**config.mk**
```make
export PLATFORM = ihp-sg13g2
export DESIGN_NAME = branch_predictor
export DESIGN_NICKNAME = d
export VERILOG_FILES = /design/src/rtl/branch_predictor.sv
export SDC_FILE = /design/constraint.sdc
export NUM_CORES = 1
export LEC_CHECK = 0
export BUFFER_PORTS_ARGS = -buffer_cell sg13g2_buf_2
export CAP_MARGIN = 20
export CORE_ASPECT_RATIO = 1.2
export CORE_UTILIZATION = 62
export CTS_BUF_LIST = sg13g2_buf_4 sg13g2_buf_8 sg13g2_buf_16
export DETAILED_ROUTE_END_ITERATION = 8
export PLACE_DENSITY = 0.88
export SYNTH_ARGS = -nofsm -noshare
export SYNTH_HDL_FRONTEND = slang
export SYNTH_SLANG_ARGS = --single-unit
```
**constraint.sdc**
```tcl
create_clock -name clk -period 3.05 [get_ports clk]
set_input_delay 0.7625 -clock clk [delete_from_list [all_inputs] [get_ports clk]]
set_output_delay 0.7625 -clock clk [all_outputs]
set_load 0.01 [all_outputs]
```
**src/rtl/branch_predictor.sv**
```systemverilog
// Gshare branch predictor: a PHT of 2-bit saturating counters indexed by PC xor a
// non-speculative global history register, plus resolved/mispredicted branch counters.
module branch_predictor #(
  parameter int IDX_BITS = 4
) (
  input  logic                clk,
  input  logic                rst,
  input  logic [15:0]         pc_out,
  input  logic [3:0]          pc_opcode,
  output logic                prediction,
  output logic [IDX_BITS-1:0] pred_idx,
  input  logic                update_en,
  input  logic [3:0]          idex_opcode,
  input  logic [IDX_BITS-1:0] idex_pred_idx,
  input  logic                idex_prediction,
  input  logic                br_en,
  output logic [15:0]         br_count,
  output logic [15:0]         mispredict_count
);

  localparam int          PHT_DEPTH = 1 << IDX_BITS;
  localparam logic [3:0]  OP_BR     = 4'b0000;
  localparam logic [1:0]  CTR_INIT  = 2'b01;

  logic [1:0]          pht [PHT_DEPTH];
  logic [IDX_BITS-1:0] ghr;
  logic                resolve;
  logic [1:0]          ctr_cur;
  logic [1:0]          ctr_next;

  // Only the index slice of the PC feeds the hash; bit 0 is always zero for aligned fetches.
  logic unused_pc;
  assign unused_pc = ^{pc_out[15:IDX_BITS+1], pc_out[0]};

  assign pred_idx   = pc_out[IDX_BITS:1] ^ ghr;
  assign prediction = (pc_opcode == OP_BR) && pht[pred_idx][1];

  assign resolve = update_en && (idex_opcode == OP_BR);
  assign ctr_cur = pht[idex_pred_idx];

  always_comb begin
    ctr_next = ctr_cur;
    if (br_en) begin
      if (ctr_cur != 2'b11) ctr_next = ctr_cur + 2'd1;
    end else begin
      if (ctr_cur != 2'b00) ctr_next = ctr_cur - 2'd1;
    end
  end

  always_ff @(posedge clk) begin
    if (rst) begin
      for (int i = 0; i < PHT_DEPTH; i++) pht[i] <= CTR_INIT;
      ghr              <= '0;
      br_count         <= '0;
      mispredict_count <= '0;
    end else if (resolve) begin
      pht[idex_pred_idx] <= ctr_next;
      ghr                <= {ghr[IDX_BITS-2:0], br_en};
      if (br_count != 16'hFFFF) br_count <= br_count + 16'd1;
      if ((idex_prediction != br_en) && (mispredict_count != 16'hFFFF))
        mispredict_count <= mispredict_count + 16'd1;
    end
  end

endmodule
```
==> results of run 1 <==
==> worst max-delay path, cell delays in order <==
cell	delay [ns]
buf_2	0.06
xnor2_1	0.08
buf_1	0.25
mux4_1	0.31
mux4_1	0.21
and2_1	0.08
buf_2	0.08
==> synth_stat cells (7+ instances only) <==
master,instances,area [µm²]
and2_1,7,63.50
nor4_1,10,108.9
nand2_1,21,152.4
nand4_1,8,87.09
buf_1,24,174.2
a22oi_1,18,195.3
o21ai_1,47,426.4
inv_1,13,70.76
nor2b_1,8,72.58
nand3_1,44,399.2
nor2_1,36,261.3
or3_1,9,114.3
buf_2,11,99.79
a21oi_1,39,353.8
xnor2_1,10,145.2
nor3_1,19,172.4
dfrbpq_1,68,3331
mux4_1,13,495.3
==> flip-flops by register name, indices dropped and copies added (netlist names) <==
register          count
mispredict_count     16
pht                  32
br_count             16
ghr                   4
==> kinds of logic (layout without fill, tap and decap cells) <==
group                  count (synthesis)  count (layout)
AND/OR/NAND/NOR                      182             182
AO/OA/AOI/OAI                        109             109
buffers and inverters                 51             138
multiplexers                          15              15
XOR/XNOR                              14              14
flip-flops                            68              68
other                                  1              68
==> metal layers <==
| metal | global-route usage (%) | up-vias | wire length, µm |
|---|---|---|---|
| Metal5 | 0 | - | 38 |
| Metal4 | 2.361 | 2 | 1827 |
| Metal3 | 12.92 | 252 | 5453 |
| Metal2 | 30.80 | 1719 | 8463 |
| Metal1 | - | 1903 | - |
==> power groups by stage <==
stage / registers [mW] / clock network (mW) / logic (mW)
after floorplan: 1.19 / 0 / 0.0705
after global placement: 1.19 / 0 / 0.0926
after detailed placement: 1.19 / 0 / 0.0950
after CTS: 1.18 / 1.14 / 0.0969
after global routing: 1.18 / 1.19 / 0.110
final: 1.18 / 1.13 / 0.101
==> layout make-up <==
class,instances,area (µm²)
Inverter,13,70.76
Fill cell,422,2112
Multi-Input combinational cell,320,3491
Timing Repair Buffer,96,800.2
Sequential cell,68,3331
Tie cell,68,493.5
Clock buffer,17,740.3
Clock inverter,12,65.32
==> how the worst min path moves through the flow <==
stage / start / end / slack, ns / cells after the start
finish: br_count[15] / br_count[15] / 0.32 / 2
global route: pht[13][1] / pht[13][1] / 0.33 / 2
CTS: pht[13][1] / pht[13][1] / 0.32 / 2
detailed placement: pht[3][1] / pht[3][1] / 0.30 / 2
global placement: pht[14][1] / pht[14][1] / 0.29 / 2
floorplan: pht[0][1] / pht[0][1] / 0.28 / 2
==> metrics.txt, run 1 <==
Slew HR 81.93%; post-synthesis simple-gate area fraction 23.70%; Worst-Margin Slew 0.4530 ns; sw frac 15.92%; Crit. End Element output pin; diodes inserted 0; Worst Hold Class flop to flop; die area 20470 µm²; Post-CTS Setup Bufs 0; Net Sw Power around 380 µW; H-tree Lvls 4; failing checks fanout limit; Mean Syn Cell Area between 15 and 20 µm²; Setup CP Type input pin to output pin; post-route cell area approximately 9000 µm²; Worst Setup EP prediction; DR WL/cell 26.57 µm; die width 133.6 µm; FP Rows 30; DRT Pass-1 Iters 5; Placed Area about 8200 µm²; first-pass GRT wire length 25.13 mm; worst setup path start pc_out[2]; initial DRC count 343; setup TNS 0 ns; Max rail drop VDD 0.002991 V; largest family of logic cells by synthesized area simple AND/OR/NAND/NOR gates; max cap viols 0; post-placement cell count 565; Util after Layout between 80% and 90%; post-synthesis compound-gate area fraction ~14%; Int Pwr between 2 and 2.5 mW; IO Count 70; DRC viols 0; Clk pwr share a little under half; Clock Path Buffers 2; crit path max fanout 5; Tot GR Track Use a little over a tenth; Yosys warning count 1; starting density of the core around two thirds; RSZ-0062 raised after global routing false; RR Startpoint br_count[1]; Critical Path Start Type input pin; port buffer count 57; most frequent cells in the layout dfrbpq_1 (68), tiehi (68), buf_2 (57); die extent in y 153.3 µm; max-slew violation count 0; CTS sink count slightly below 70; Area Overhead vs Synth 24.43%; post_cts resized 0; xor and xnor fraction of the mapped netlist area 2.812%; worst-case reg-to-reg path depth 5; post-synthesis sequential area ratio approximately 46%; r2r setup slk around 1.4 ns; share of cells above drive strength 1 13.30%; status complete, but fails checks; Worst Path Required 2.29 ns; Num CTS Buffers 17; GPL Wtd Cong 0.4915; Final Hold Vio Count 0; global route total overflow 0; synth unique cells 33; total core area 11100 µm²; final setup fails 0; max-fanout violation count 1; Crit Reg-Reg Endpoint br_count[13]; post-route ant nets 0; Setup Skew 0.01164 ns; fin nets 617; Synth Instances 440; sequential share of power 48.8%; Comb pwr share 4.2%; min Tclk post-route roughly 2.6 ns; vias per cell 6.525; tap cells 0; total power roughly 2.4 mW; clk slew on worst S/H paths 0.03 ns; Yosys reg bits 68; Clock Latency Late Sink between 0.4 and 0.5 ns; Non-Filler Instances 594; hpwl dp 11.34 mm; f_max 386.8 MHz; Detailed Route WL 15.78 mm; Post-Syn Area 7227 µm²; share of the clock period used by the worst path 84.77%; Pleak 196.3 nW; CTS Root Cell buf_4; initial antenna violation count 0; PwrDens around 270 nW/µm²; largest net degree at the start of global routing 17; worst slack, placed 0.5059 ns; mux cell area share after synthesis roughly 7.4%; hold_ws 0.3170 ns; vias in the first global route 3732; CP arrival around 1.8 ns; vias post-DR 3876; Hold-fix buffers, CTS 0; CTS tree done; final worst slack 0.4646 ns; Primary FF master, synth dfrbpq_1
(Power assumes the default switching activity.)
==> inputs of run 2 (changes only) <==
--- a/config.mk
+++ b/config.mk
@@ -8,10 +8,10 @@
 export BUFFER_PORTS_ARGS = -buffer_cell sg13g2_buf_2
 export CAP_MARGIN = 20
 export CORE_ASPECT_RATIO = 1.2
-export CORE_UTILIZATION = 62
+export CORE_UTILIZATION = 52
 export CTS_BUF_LIST = sg13g2_buf_4 sg13g2_buf_8 sg13g2_buf_16
 export DETAILED_ROUTE_END_ITERATION = 8
-export PLACE_DENSITY = 0.88
+export PLACE_DENSITY = 0.78
 export SYNTH_ARGS = -nofsm -noshare
 export SYNTH_HDL_FRONTEND = slang
 export SYNTH_SLANG_ARGS = --single-unit
==> constraint.sdc (replaced) <==
create_clock -name clk -period 2.3 [get_ports clk]
set_input_delay 0.575 -clock clk [delete_from_list [all_inputs] [get_ports clk]]
set_output_delay 0.575 -clock clk [all_outputs]
set_load 0.01 [all_outputs]
==> metrics.txt, run 2 (synthesis results as in run 1) <==
Detailed Route WL 15.04 mm (was 15.78 mm); slowest cell on the critical path xor2_1 (was mux4_1); max-fanout violation count 1 (unchanged); crit path max fanout 5 (unchanged); DRT Pass-1 Iters 4 (was 5); PwrDens 353.4 nW/µm² (was 268.1 nW/µm²); Crit Reg-Reg Endpoint br_count[1] (was br_count[13]); RSZ-0062 raised after global routing false (unchanged); H-tree Lvls 4 (unchanged); vias in the first global route 3534 (was 3732); Hold-fix buffers, CTS 0 (unchanged); Worst Hold Depth 2 (unchanged); end of the worst hold path pht[11][1] (was br_count[15]); die width 142.6 µm (was 133.6 µm); top flop regs pht: 32 flops, br_count: 16 flops, mispredict_count: 16 flops (unchanged); Worst Hold Class flop to flop (unchanged); total power 3.208 mW (was 2.411 mW); Clock Latency Late Sink 0.46 ns (about the same); port buffer count 57 (unchanged); Num CTS Buffers 17 (unchanged); max FFs per register 32 (unchanged); initial DRC count 371 (was 343); f_max 483.6 MHz; CTS Root Cell buf_4 (unchanged); hpwl dp 11.25 mm (was 11.34 mm); Post-CTS Setup Bufs 1 (was 0); Routed Metal3 length 5.832 mm (was 5.453 mm); CP arrival 1.49 ns (was 1.82 ns); post-route ant nets 0 (unchanged); worst setup path start ghr[0] (was pc_out[2]); WL Metal2 8.309 mm (was 8.463 mm); Pleak 321.3 nW (was 196.3 nW); Max rail drop VDD 0.004884 V (was 0.002991 V); FP Rows 33 (was 30); setup TNS 0 ns (unchanged); Worst Hold Launch pht[11][1] (was br_count[15]); Setup CP Type flop to output pin (was input pin to output pin); initial antenna violation count 0 (unchanged); Clock Path Buffers 2 (unchanged); crit path buf inv count 1 (was 3); status complete, but fails checks (unchanged); largest net degree at the start of global routing 17 (unchanged); max cap viols 0 (unchanged); Metal4 wire length 898 µm (was 1.827 mm); final worst slack 0.2323 ns (was 0.4646 ns); vias per cell 6.340 (was 6.525); post-placement cell count 573 (was 565); Largest Register pht (unchanged); share of the clock period used by the worst path 89.90%; Critical Path Start Type flop (was input pin); Non-Filler Instances 603 (was 594); vias post-DR 3823 (was 3876); Stages on worst setup path 5 (was 7); DRC viols 0 (unchanged); starting density of the core 54.12% (was 65.08%); Worst Path Required 1.73 ns (was 2.29 ns); final setup fails 0 (unchanged); failing checks fanout limit (unchanged); max-slew violation count 0 (unchanged); CTS tree done (unchanged); Setup Skew 0.005415 ns (was 0.01164 ns); DR WL/cell 24.94 µm (was 26.57 µm); Final Hold Vio Count 0 (unchanged); CTS sink count 68 (unchanged); GPL Wtd Cong 0.4853 (was 0.4915); die extent in y 164.1 µm (was 153.3 µm); Slew HR 86.12% (was 81.93%); die area 23410 µm² (was 20470 µm²); fin nets 626 (was 617); Tot GR Track Use 9.022% (was 10.94%); r2r setup slk 0.88 ns (was 1.43 ns); IO Count 70 (unchanged); clk slew on worst S/H paths 0.03 ns (about the same); max incr delay on CP 0.27 ns (was 0.31 ns); global route total overflow 0 (unchanged); Crit. End Element output pin (unchanged); total core area 13350 µm² (was 11100 µm²); Top delay family on crit path multiplexers (unchanged); worst-case reg-to-reg path depth 5 (unchanged); first-pass GRT wire length 23.66 mm (was 25.13 mm); Worst-Margin Slew 0.3480 ns (was 0.4530 ns); crit-path most repeated cell mux4_1; Area Overhead vs Synth 25.58% (was 24.43%); post_cts resized 0 (unchanged); share of cells above drive strength 1 13.43% (was 13.30%); most frequent cells in the layout dfrbpq_1 (68), tiehi (68), buf_2 (58) (was dfrbpq_1 (68), tiehi (68), buf_2 (57)); cells along the critical path xor2_1 > mux4_1 > mux4_1 > and2_1 > buf_2 (was buf_2 > xnor2_1 > buf_1 > mux4_1 > mux4_1 > and2_1 > buf_2); RR Startpoint br_count[11] (was br_count[1]); tap cells 0 (unchanged); diodes inserted 0 (unchanged); worst slack, placed 0.01529 ns (was 0.5059 ns); min Tclk post-route 2.068 ns
-- run 2: cell count changes in the layout (fill, tap and decap cells not counted), sizes merged --
cell	delta
buf	+9
-- run 2: worst max-delay path by stage --
| stage | slack, ns | end |
|---|---|---|
| final | 0.23 | prediction |
| after global routing | 0.09 | prediction |
| after CTS | 0.20 | prediction |
| after detailed placement | 0.02 | prediction |
| after global placement | 0.06 | prediction |
| after floorplan | 0.28 | prediction |
-- run 2: layer usage --
layer | part of all wire [%] | vias to the layer above | global-route usage [%]
Metal5 | 0 | - | 0
Metal4 | 6.0 | 0 | 0
Metal3 | 39 | 176 | 11.90
Metal2 | 55 | 1726 | 25.75
Metal1 | - | 1921 | -
-- run 2: where the power goes --
| group | internal [mW] | total (mW) | switching [mW] |
|---|---|---|---|
| clock network | 1.08 | 1.51 | 0.435 |
| logic | 0.0533 | 0.135 | 0.0819 |
| registers | 1.56 | 1.56 | 0.000955 |
| total | 2.69 | 3.21 | 0.518 |
-- run 2: through the flow --
step	hold WS [ns]	utilization (%)	instance area (µm²)
3_3_place_gp	0.2977	61.76	8246
4_1_cts	0.3104	67.97	9076
5_1_grt	0.3125	67.97	9076
3_5_place_dp	0.2997	61.76	8246
6_report	0.3125	67.97	9076
2_1_floorplan	0.2757	-	7713
-- run 2: area by class of cell --
type	instances	area [µm²]
Inverter	13	70.76
Sequential cell	68	3331
Tie cell	68	493.5
Clock inverter	12	65.32
Clock buffer	17	740.3
Multi-Input combinational cell	320	3491
Timing Repair Buffer	105	883.6
Fill cell	635	4277
-- run 2: worst reg2reg max path, delay by kind of cell (launching register included) --
kind               cells  stage delay, ns
and+or+nand+nor        3            0.71
AOI/OAI and AO/OA      2            0.34
DFF                    1            0.25
==> inputs of run 3 (changes only) <==
--- a/config.mk
+++ b/config.mk
@@ -7,10 +7,10 @@
 export LEC_CHECK = 0
 export BUFFER_PORTS_ARGS = -buffer_cell sg13g2_buf_2
 export CAP_MARGIN = 20
-export CORE_ASPECT_RATIO = 1.2
 export CORE_UTILIZATION = 52
 export CTS_BUF_LIST = sg13g2_buf_4 sg13g2_buf_8 sg13g2_buf_16
 export DETAILED_ROUTE_END_ITERATION = 8
+export GPL_ROUTABILITY_DRIVEN = 0
 export PLACE_DENSITY = 0.78
 export SYNTH_ARGS = -nofsm -noshare
 export SYNTH_HDL_FRONTEND = slang
==> metrics.txt, run 3 (synthesis results as in run 1) <==
status complete, but fails checks (unchanged); failing checks fanout limit (unchanged); starting density of the core 54.19% (was 54.12%); post_cts resized 0 (unchanged); first-pass GRT wire length 22.81 mm (was 23.66 mm); die width 152.9 µm (was 142.6 µm); max FFs per register 32 (unchanged); setup TNS 0 ns (unchanged); Final Hold Vio Count 0 (unchanged); Worst-Margin Slew 0.3655 ns (was 0.3480 ns); Crit. End Element output pin (unchanged); area occupied by multi-input gates 3491 µm² (unchanged); largest net degree at the start of global routing 17 (unchanged); end of the worst hold path mispredict_count[3] (was pht[11][1]); CTS Root Cell buf_4 (unchanged); post-placement cell count 568 (was 573); vias post-DR 3703 (was 3823); Worst Path Required 1.73 ns (about the same); crit path max fanout 5 (unchanged); share of the clock period used by the worst path 91.73% (was 89.90%); Util after Layout 67.84% (was 67.97%); CP arrival 1.53 ns (was 1.49 ns); die area 23380 µm² (was 23410 µm²); Slew HR 85.42% (was 86.12%); global route total overflow 0 (unchanged); initial antenna violation count 0 (unchanged); IO Count 70 (unchanged); max-fanout violation count 1 (unchanged); PwrDens 353.2 nW/µm² (was 353.4 nW/µm²); Hold-fix buffers, CTS 0 (unchanged); Post-CTS Setup Bufs 1 (unchanged); Storage cell area 3331 µm² (unchanged); r2r setup slk 0.89 ns (was 0.88 ns); hold_ws 0.2846 ns (was 0.3125 ns); FP Rows 30 (was 33); diodes inserted 0 (unchanged); Area Overhead vs Synth 25.18% (was 25.58%); min Tclk post-route 2.110 ns (was 2.068 ns); fin nets 621 (was 626); CTS tree done (unchanged); vias per cell 6.192 (was 6.340); port buffer count 57 (unchanged); Crit Reg-Reg Endpoint br_count[1] (unchanged); die extent in y 152.9 µm (was 164.1 µm); DR WL/cell 23.95 µm (was 24.94 µm); Setup Skew 0.006926 ns (was 0.005415 ns); total power 3.195 mW (was 3.208 mW); CTS sink count 68 (unchanged); Detailed Route WL 14.32 mm (was 15.04 mm); top flop regs pht: 32 flops, br_count: 16 flops, mispredict_count: 16 flops (unchanged); initial DRC count 190 (was 371); max-slew violation count 0 (unchanged); DRT Pass-1 Iters 4 (unchanged); Num CTS Buffers 17 (unchanged); final setup fails 0 (unchanged); clk slew on worst S/H paths 0.03 ns (about the same); # fillers 642 (was 635); Tot GR Track Use 8.469% (was 9.022%); RSZ-0062 raised after global routing false (unchanged); RR Startpoint br_count[11] (unchanged); H-tree Lvls 4 (unchanged); Non-Filler Instances 598 (was 603); Worst Hold Depth 2 (unchanged); DRC viols 0 (unchanged); Worst Hold Class input pin to flop (was flop to flop); share of cells above drive strength 1 13.71% (was 13.43%); Clock Path Buffers 2 (unchanged); max cap viols 0 (unchanged); most frequent cells in the layout dfrbpq_1 (68), tiehi (68), buf_2 (58) (unchanged); worst-case reg-to-reg path depth 5 (unchanged); post-route ant nets 0 (unchanged); f_max 474.0 MHz (was 483.6 MHz); Largest Register pht (unchanged); Clock Latency Late Sink 0.46 ns (about the same); hpwl dp 10.85 mm (was 11.25 mm); tap cells 0 (unchanged); vias in the first global route 3651 (was 3534); Critical Path Start Type flop (unchanged); Pleak 322.6 nW (was 321.3 nW); total core area 13340 µm² (was 13350 µm²); Max rail drop VDD 0.007573 V (was 0.004884 V); Worst Hold Launch rst (was pht[11][1]); Setup CP Type flop to output pin (unchanged)
[run 3: worst max path at each step]
| stage | from | end | slack (ns) |
|---|---|---|---|
| floorplan | pc_out[2] | prediction | 0.28 |
| global placement | pc_out[2] | prediction | 0.04 |
| detailed placement | pc_out[2] | prediction | 0.01 |
| CTS | ghr[0] | prediction | 0.17 |
| global route | ghr[0] | prediction | 0.07 |
| finish | ghr[0] | prediction | 0.19 |
[run 3: critical path, cell delays in order, from the launching register on]
cell and delay (ns):
dfrbpq_1 0.20, xor2_1 0.30, mux4_1 0.21, mux4_1 0.21, and2_1 0.08, buf_2 0.08
[run 3: per-layer routing]
layer	track usage, %	vias to the layer above	wire length [µm]
Metal2	22.02	1686	7859
Metal4	0.6042	2	615
Metal3	12.47	108	5819
Metal5	0	-	25
Metal1	-	1907	-
[run 3: area by class of cell]
class                           instances  share of cell area, %
Clock inverter                         12                 0.7220
Inverter                               13                 0.7822
Clock buffer                           17                  8.183
Tie cell                               68                  5.455
Sequential cell                        68                  36.82
Timing Repair Buffer                  100                  9.446
Multi-Input combinational cell        320                  38.59
[run 3: where the power goes]
part | total (mW) | internal, mW | switching (mW)
Clock | 1.50 | 1.08 | 0.423
Combinational | 0.134 | 0.0533 | 0.0810
Sequential | 1.56 | 1.56 | 0.00100
[run 3: through the flow]
stage	setup WS, ns	area (µm²)
after floorplan	0.2835	7713
after global placement	0.04083	8217
after detailed placement	0.009888	8217
after CTS	0.1731	9047
after global routing	0.06714	9047
final	0.1902	9047
